<file path="src/rtl/chiptune_pkg.sv">
// Shared types and constants for the APU register link.
package chiptune_pkg;
    localparam int          APU_ADDR_W       = 3;
    localparam int          CLKS_PER_BIT_DEF = 16;
    localparam logic [4:0]  SYNC_MARK        = 5'b10100;

    typedef enum logic [2:0] {
        ST_IDLE,
        ST_WAIT,
        ST_START,
        ST_DATA,
        ST_STOP
    } tx_state_t;
endpackage

</file>
<file path="src/rtl/apu_serial_tx_baud_gen.sv">
// Free-running bit timer: generates sck and a one-cycle pulse ahead of each bit boundary.
// Latency: boundary is high in the last cycle of a bit; the boundary itself is the following edge.
// Backpressure: none, runs continuously and never restarts.
module baud_gen #(
    parameter int CLKS_PER_BIT = 16
) (
    input  logic clk,
    input  logic rst,
    output logic sck,
    output logic boundary
);
    localparam int              CW   = $clog2(CLKS_PER_BIT);
    localparam logic [CW-1:0]   LAST = CW'(CLKS_PER_BIT - 1);
    localparam logic [CW-1:0]   HALF = CW'(CLKS_PER_BIT / 2);

    logic [CW-1:0] cnt;

    always_ff @(posedge clk or posedge rst) begin
        if (rst) begin
            cnt <= '0;
        end else if (cnt == LAST) begin
            cnt <= '0;
        end else begin
            cnt <= cnt + 1'b1;
        end
    end

    // sck falls exactly where cnt wraps, so sdo updates land on sck falling edges
    assign sck      = (cnt >= HALF);
    assign boundary = (cnt == LAST);
endmodule

</file>
<file path="src/rtl/apu_serial_tx.sv">
// APU register-write serializer: two back-to-back UART-style frames ({SYNC,addr}, data) on sck/sdo.
// Latency: start bit begins on the first bit boundary strictly after the accept edge (1..CLKS_PER_BIT clks).
// Backpressure: wr_ready low while a write is in flight; ready again on the final stop-bit boundary edge.
module apu_serial_tx
    import chiptune_pkg::*;
#(
    parameter int         CLKS_PER_BIT = CLKS_PER_BIT_DEF,
    parameter logic [4:0] SYNC         = SYNC_MARK
) (
    input  logic                  clk,
    input  logic                  rst,
    input  logic                  wr_valid,
    input  logic [APU_ADDR_W-1:0] wr_addr,
    input  logic [7:0]            wr_data,
    output logic                  wr_ready,
    output logic                  sck,
    output logic                  sdo,
    output logic                  busy
);
    tx_state_t  state, state_nxt;
    logic       boundary;
    logic       accept;
    logic [7:0] shreg;
    logic [7:0] data_hold;
    logic [2:0] bit_idx;
    logic       byte_sel;

    baud_gen #(.CLKS_PER_BIT(CLKS_PER_BIT)) u_baud (
        .clk      (clk),
        .rst      (rst),
        .sck      (sck),
        .boundary (boundary)
    );

    assign accept = wr_valid && wr_ready;
    assign busy   = (state != ST_IDLE);

    always_ff @(posedge clk or posedge rst) begin
        if (rst) begin
            state <= ST_IDLE;
        end else begin
            state <= state_nxt;
        end
    end

    // sdo is decoded from state, so it can only move when state moves on a boundary
    always_comb begin
        state_nxt = state;
        wr_ready  = 1'b0;
        sdo       = 1'b1;
        case (state)
            ST_IDLE: begin
                wr_ready = 1'b1;
                if (wr_valid) state_nxt = ST_WAIT;
            end
            ST_WAIT: begin
                if (boundary) state_nxt = ST_START;
            end
            ST_START: begin
                sdo = 1'b0;
                if (boundary) state_nxt = ST_DATA;
            end
            ST_DATA: begin
                sdo = shreg[0];
                if (boundary && bit_idx == 3'd7) state_nxt = ST_STOP;
            end
            ST_STOP: begin
                if (boundary) begin
                    if (!byte_sel) begin
                        state_nxt = ST_START;
                    end else begin
                        // closing edge of the write doubles as an accept slot for the next one
                        wr_ready  = 1'b1;
                        state_nxt = wr_valid ? ST_WAIT : ST_IDLE;
                    end
                end
            end
            default: state_nxt = ST_IDLE;
        endcase
    end

    always_ff @(posedge clk or posedge rst) begin
        if (rst) begin
            shreg     <= '0;
            data_hold <= '0;
            bit_idx   <= '0;
            byte_sel  <= 1'b0;
        end else if (accept) begin
            shreg     <= {SYNC, wr_addr};
            data_hold <= wr_data;
            bit_idx   <= '0;
            byte_sel  <= 1'b0;
        end else if (boundary) begin
            case (state)
                ST_START: bit_idx <= '0;
                ST_DATA: begin
                    shreg   <= {1'b0, shreg[7:1]};
                    bit_idx <= bit_idx + 3'd1;
                end
                ST_STOP: begin
                    if (!byte_sel) begin
                        shreg    <= data_hold;
                        byte_sel <= 1'b1;
                    end
                end
                default: ;
            endcase
        end
    end
endmodule

</file>
<file path="config.mk">
export PLATFORM = ihp-sg13g2
export DESIGN_NAME = apu_serial_tx
export DESIGN_NICKNAME = d
export VERILOG_FILES = /design/src/rtl/chiptune_pkg.sv /design/src/rtl/apu_serial_tx_baud_gen.sv /design/src/rtl/apu_serial_tx.sv
export SDC_FILE = /design/constraint.sdc
export NUM_CORES = 1
export LEC_CHECK = 0
export BUFFER_PORTS_ARGS = -buffer_cell sg13g2_buf_2
export CORE_AREA = 24 24 98 101
export CTS_CLUSTER_SIZE = 5
export DETAILED_ROUTE_END_ITERATION = 16
export DIE_AREA = 0 0 122 125
export GPL_TIMING_DRIVEN = 0
export PLACE_DENSITY = 0.78
export SYNTH_ARGS = -nofsm -noshare
export SYNTH_HDL_FRONTEND = slang
export SYNTH_SLANG_ARGS = --single-unit
</file>
<file path="constraint.sdc">
create_clock -name clk -period 1.45 [get_ports clk]
set_input_delay 0.0725 -clock clk [delete_from_list [all_inputs] [get_ports clk]]
set_output_delay 0.0725 -clock clk [all_outputs]
set_load 0.02 [all_outputs]
</file>
---- Yosys cells after proc, flatten, opt, wreduce, memory -nomap -nowiden ----
Index checks and enable logic that the tools add are counted.
word-level totals
  register bits ........................... 27
  output and inout bits ................... 4
  logic and storage cells ................. 56
cells by class
  $add $sub $neg .......................... 2
  magnitude comparators ................... 1
  eq/ne operators ......................... 12
  muxes and demuxes ....................... 23
  reduce and logical (&&, ||, !) cells .... 12
operators with widths
  kind                   count
  $mux W8                3
  $mux W3                7
  $pmux W8 S2            1
  $pmux W3 S5            1
  $ne A2 B2 Y1 const B   5
  $reduce_bool A3 Y1     3
  $eq A3 B2 Y1 const B   2
  $eq A3 B3 Y1 const B   2
  $mux W1                6
  $pmux W3 S2            1
  $reduce_and A5 Y1      1
  $add A4 B1 Y4 const B  1
  $eq A4 B4 Y1 const B   1
  $ge A4 B4 Y1 const B   1
  $mux W4                1
  $pmux W1 S2            2
  $reduce_and A2 Y1      2
  $reduce_bool A2 Y1     2
  $add A3 B1 Y3 const B  1
  $eq A3 B1 Y1 const B   1
  $logic_not A3 Y1       1
  $ne A3 B3 Y1 const B   1
  $reduce_and A3 Y1      1
  $logic_and A1 B1 Y1    2
  $mux W2                1

---- Depth between registers and ports, before layout ----
Gate-level depths: netlist of run 1.
  depth in word-level cells ............... 6
  mapped depth ............................ 6

---- Hierarchy ----
From an unflattened synthesis of run 1, not the netlist that was laid out.
second synthesis, totals
  cells, all modules ...................... 138
  area total of the unflattened synthesis .. 2547.3 um^2
modules (own cells, without submodules)
  module         instances  cells each  area each (um^2)
  apu_serial_tx  1          125         2267.8
  baud_gen       1          13          279.4

---- Least setup slack after synthesis of run 1 ----
OpenSTA, ideal clock, no wires.
  kind .................................... register -> register
  start point ............................. reg u_baud.cnt[3]
  end point ............................... reg data_hold[5]
  library setup time ...................... 0.122 ns
  arrival time ............................ 0.978 ns
  slack ................................... 0.350 ns
  cell stages (with the launch flop) ...... 7
  path buffers ............................ 2
  clock period less this slack ............ 1.100 ns
  cells stage by stage .................... dfrbpq_1 > and4_1 > buf_4 > a21o_2 > and2_1 > buf_8 > mux2_1
between the ends
  longest elaborated chain between the ends .. 4
RTL lines
  what                    line                          RTL
  start, declared         apu_serial_tx_baud_gen.sv:16  logic [CW-1:0] cnt;
  start signal, assigned  apu_serial_tx_baud_gen.sv:24  cnt <= cnt + 1'b1;
  $eq A4 B4 Y1            apu_serial_tx_baud_gen.sv:30  assign boundary = (cnt == LAST);
  $mux W1                 apu_serial_tx.sv:68           if (boundary) begin
  $pmux W1 S2             apu_serial_tx.sv:51           case (state)
  $logic_and A1 B1 Y1     apu_serial_tx.sv:35           assign accept = wr_valid && wr_ready;
  end signal, assigned    apu_serial_tx.sv:90           data_hold <= wr_data;
  end, declared           apu_serial_tx.sv:24           logic [7:0] data_hold;
Every way passes these cells.
A chain may end at the register's enable or synchronous reset.

---- Worst setup path in the final report of run 1 ----
  start point ............................. reg u_baud.cnt[3]
  end point ............................... out wr_ready
between the ends
  longest elaborated chain between the ends .. 3
RTL lines
  what           line                          RTL
  $eq A4 B4 Y1   apu_serial_tx_baud_gen.sv:30
  $mux W1        apu_serial_tx.sv:68
  $pmux W1 S2    apu_serial_tx.sv:51
  end, declared  apu_serial_tx.sv:15           output logic wr_ready,
Every way passes these cells.

==> results.md, run 1 <==
- Number of global-route vias before repair: 1230
- Final setup violation count: 0
- Floorplan die area: 15300 µm²
- Die X: 122 µm
- Capturing point of the worst reg2reg path: shreg[4]
- WL final: 4.96 mm
- First drt pass iteration count: 4
- Vias: 1268
- Share of the clock period used by the worst path: 0.942
- Final GP Congestion: 0.497
- Post-Syn Nets: 163
- IO Port Bufs: 17
- Worst EP arrival: 1.29 ns
- Worst setup margin: 0.0838 ns
- Worst Setup EP: wr_ready
- Hpwl dp: 3.82 mm
- Cell count after synthesis: 149
- Most frequent cells in the layout: dfrbpq_1, buf_2, buf_1, nand3_1
- Initial antenna violation count: 0
- Worst min path class: primary input to flip-flop
- Chip height: 125 µm
- Maxcap violations: 0
- Clock transition at path regs: 0.05 ns
- Status: finished clean
- Critical Path Source: u_baud.cnt[3]
- Antenna diode count: 0
- DR WL/cell: 26.5 µm
- CP Launch Type: flip-flop
- DRC violations left: 0
- Most common cell after layout, fill and taps aside: dfrbpq_1
- Max-fanout violation count: 0
- Worst VDD drop: 3.42 mV
- Final hold violations: 0
- Antenna viol nets, final: 0
- R2R depth: 6
- CTS Buf Count: 5
- Root buffer cell: buf_4
- Power Total: 1270 µW
- First-pass GRT wire length: 7.91 mm
- R2R Path Start: state[2]
- PwrDens: 420 nW/µm²
- Final Skew: 0.00488 ns
- GRT Total Usage: 0.0465
- Synth Warn #: 1
- RSZ-0062 raised after global routing: false
- LEAKAGE: 0.160 µW
- H-tree depth: 2
- Num tapcells: 0
- Slew HR: 0.907
- Final Slew Violations: 0
- Crit path time final: 1.37 ns
- Setup CP Type: flip-flop to output pin
- DP Area: 2890 µm²
- Drt initial violations: 177
- Peak fanout along the critical path: 8
- Mapped Area: 2650 µm²
- Row cnt: 19
- I/O pin count: 18
- Core Region: 5310 µm²
- Layout fillers: 287
- Syn avg cell area: 17.8 µm²
- Via density: 6.78
- Sequential cell area fraction in the yosys report: 0.499
- FMAX: 732 MHz
- Cells after DPL: 178
- Clock latency on the worst-skew pair: 0.20 ns
- Clk buf depth: 2
- WP data required: 1.38 ns
- Register-to-register setup slack: 0.14 ns
- Synth cell types: 31
- Total Neg Setup Slack: 0 ns
- CTS tree: done
- Layout area overhead: 13.8%
- Grt ovf: 0
- Final net count: 202
- Ratio of cells with drive above 1 in the final layout: 0.219
- Initial Utilization: 0.499
- Yosys reg bits: 27
- Worst slew pin tran: 0.234 ns
- CTS sink cnt: 27
- Dpl ws: 0.0350 ns
- CP endpoint kind: output pin
- Largest net degree at the start of global routing: 9
- Fin cells: 187
- Final instance area: 3020 µm²
-- state kept, by name (all words and copies together), names as in the netlist --
name,flops
bit_idx,3
byte_sel,1
data_hold,8
shreg,8
state,3
u_baud.cnt,4
-- power breakdown --
part,switching [µW],internal [µW]
Combinational,13.5,10.5
Sequential,0,958
Clock,154,130
Total,168,1100
-- routing by layer --
metal / routed length [µm] / GRT usage / up-vias
Metal1: - / - / 639
Metal2: 2530 / 0.113 / 574
Metal3: 2120 / 0.0726 / 55
Metal4: 314 / 0.00454 / 0
Metal5: 0 / 0 / -
-- worst min path at each step --
stage                    to  cells past startpoint       start
3_3_place_gp   data_hold[2]                      2  wr_data[2]
4_1_cts        data_hold[5]                      2  wr_data[5]
2_1_floorplan  data_hold[0]                      1  wr_data[0]
6_report       data_hold[5]                      2  wr_data[5]
5_1_grt        data_hold[5]                      2  wr_data[5]
3_5_place_dp   data_hold[2]                      2  wr_data[2]
-- layout make-up --
cell class	count	area (µm²)	area share
Clock inverter	1	5.44	0.00181
Timing Repair Buffer	32	281	0.0933
Buffer	10	151	0.0499
Sequential cell	27	1330	0.441
Multi-Input combinational cell	101	1120	0.370
Inverter	11	59.9	0.0199
Clock buffer	5	72.6	0.0241
-- timing repair --
action	CTS	global route
setup buffers	0	3
hold buffers	0	0
setup endpoints to repair	1	8
resized for setup	2	6
pin swaps	0	1
-- cell usage after synthesis, drive strengths merged --
library cell  count  share of area
a21o              4          0.020
a21oi             8          0.027
a221oi            6          0.033
a22oi             3          0.012
and2              3          0.010
and3              5          0.024
and4              1         0.0055
buf              10          0.057
dfrbpq           27           0.50
inv              11          0.023
mux2              9          0.062
nand2             6          0.016
nand2b            1         0.0034
nand3            13          0.045
nand3b            4          0.019
nand4             7          0.029
nor2              5          0.015
nor2b             3          0.012
nor3              2         0.0068
nor4              2         0.0082
o21ai            12          0.041
or2               3          0.010
or4               1         0.0055
xnor2             2          0.011
xor2              1         0.0055
-- metrics by stage --
step,hold WS (ns),utilization
global placement,0.262,0.528
finish,0.0630,0.568
CTS,0.0600,0.560
global route,0.0501,0.568
floorplan,0.202,-
detailed placement,0.264,0.544
-- kinds of logic after synthesis --
family / count (synthesis) / share of synthesized area
simple gates: 56 / 0.210
compound gates: 33 / 0.134
xor+xnor: 3 / 0.0164
buf+inv: 21 / 0.0795
mux: 9 / 0.0616
flops: 27 / 0.499
-- worst max-delay path: stages, from the launching register on --
cell and delay (ns):
dfrbpq_2 0.21, and4_1 0.16, buf_4 0.10, buf_4 0.11
a21o_2 0.12, buf_2 0.09, buf_4 0.11, and2_1 0.09
buf_2 0.10
Power figures use the tool's default switching activity.
==> run 2, diff against run 1 <==
Settings changed: CORE_AREA 24 24 98 101 to 24 24 110 92, DIE_AREA 0 0 122 125 to 0 0 134 116, PLACE_DENSITY 0.78 to 0.8.
Clock period 1.45 ns to 1.1 ns, I/O delays scaled along.
==> results.md, run 2 (synthesis results as in run 1) <==
- Largest registers: data_hold x8, shreg x8, u_baud.cnt x4
- Register-to-register setup slack: -0.13 ns
- Clock latency on the worst-skew pair: 0.20 ns
- Fin cells: 204
- Most frequent cells in the layout: buf_2, dfrbpq_1, buf_1, nand3_1
- Clk buf depth: 2
- Grt ovf: 0
- Total Neg Setup Slack: -1.05 ns
- R2R Path Start: u_baud.cnt[3]
- Final GP Congestion: 0.481
- DR WL/cell: 27.7 µm
- IO Port Bufs: 17
- Hold depth: 2
- Largest net degree at the start of global routing: 9
- Row cnt: 17
- Cells after DPL: 178
- Capturing point of the worst reg2reg path: shreg[0]
- Slew HR: 0.905
- Metal3 wire length: 2.39 mm
- Final Slew Violations: 0
- Multi-input gate area: 1140 µm²
- Dpl ws: -0.316 ns
- CTS tree: done
- Metal4 wire length: 437 µm
- Initial Utilization: 0.480
- Setup CP Type: flip-flop to flip-flop
- LEAKAGE: 0.164 µW
- Peak fanout along the critical path: 7
- DRC violations left: 0
- Worst min path class: primary input to flip-flop
- RSZ-0062 raised after global routing: true
- Max-fanout violation count: 0
- Sequential Area: 1330 µm²
- Die X: 134 µm
- Hold slack: 0.0454 ns
- CP Launch Type: flip-flop
- Worst VDD drop: 4.33 mV
- Min-delay src: wr_data[1]
- Crit path time final: 1.23 ns
- Floorplan die area: 15500 µm²
- Chip height: 116 µm
- Cts-stage hold buffer count: 0
- Share of the clock period used by the worst path: 1.12
- Hold Path End: data_hold[1]
- Maxcap violations: 0
- WP data required: 1.18 ns
- GRT Total Usage: 0.0518
- WL Metal2: 2.80 mm
- Drt initial violations: 165
- Layout fillers: 268
- Post-route core utilization: 0.605
- Status: finished, violations left
- Root buffer cell: buf_4
- First-pass GRT wire length: 8.99 mm
- Number of global-route vias before repair: 1358
- R2R depth: 9
- WL final: 5.64 mm
- DR top layer: Metal5
- Num tapcells: 0
- Layout area overhead: 26.0%
- CTS Buf Count: 5
- Worst setup margin: -0.134 ns
- Clock transition at path regs: 0.05 ns
- Final hold violations: 0
- CP endpoint kind: flip-flop
- Antenna diode count: 0
- First drt pass iteration count: 4
- CTS sink cnt: 27
- Final setup violation count: 18
- Core Region: 5520 µm²
- Final net count: 217
- Antenna viol nets, final: 0
- Violated checks: negative setup slack
- Hpwl dp: 4.02 mm
- Ratio of cells with drive above 1 in the final layout: 0.279
- Most common cell after layout, fill and taps aside: buf_2
- Final Skew: 0.00222 ns
- H-tree depth: 2
- PwrDens: 511 nW/µm²
- FMAX: 810 MHz
- Worst EP arrival: 1.32 ns
- Worst slew pin tran: 0.239 ns
- Initial antenna violation count: 0
- I/O pin count: 18
- Via density: 6.75
- Vias: 1376
run 2: per-layer routing:
layer / track usage / vias up
Metal4: 0 / 5
Metal3: 0.0784 / 82
Metal2: 0.135 / 618
Metal5: 0 / -
Metal1: - / 671
run 2: through the flow:
step / total power [µW] / cell area, µm²
finish: 1710 / 3340
global route: 1760 / 3340
CTS: 1720 / 3190
detailed placement: 1310 / 2890
global placement: 1310 / 2810
floorplan: 1290 / 2650
run 2: final cells by class:
class,count,share of cell area
Buffer,9,0.0462
Clock buffer,7,0.0261
Clock inverter,1,0.00163
Inverter,11,0.0179
Multi-Input combinational cell,101,0.341
Sequential cell,27,0.399
Timing Repair Buffer,48,0.168
run 2: report_power, final:
| part | total (µW) | switching (µW) | internal (µW) |
|---|---|---|---|
| clock network | 410 | 219 | 192 |
| logic | 32.7 | 18.8 | 13.8 |
| registers | 1260 | 0 | 1260 |
| total | 1710 | 237 | 1470 |
run 2: worst max-delay path by stage:
stage                     slack, ns            to           from  cells past startpoint
after floorplan                0.05  data_hold[5]  u_baud.cnt[3]                      6
after global placement        -0.05      shreg[2]       state[0]                      5
after detailed placement      -0.32      shreg[1]  u_baud.cnt[0]                      8
after CTS                     -0.06      wr_ready  u_baud.cnt[0]                      7
after global routing          -0.19      shreg[0]  u_baud.cnt[3]                      9
final                         -0.13      shreg[0]  u_baud.cnt[3]                      9
run 2: worst max-delay path, cell delays in order (launching register included):
cell and delay [ns]:
dfrbpq_2 0.20, and4_1 0.12, buf_8 0.09, a21o_2 0.15, buf_8 0.09, buf_16 0.07, buf_8 0.07, buf_16 0.07
a221oi_1 0.17, nand3b_1 0.11
run 2: repair_timing:
item | 4_1_cts | 5_1_grt
pin swaps | 7 | 18
endpoints found under the setup margin | 24 | 23
setup buffers | 14 | 6
resized for setup | 20 | 16
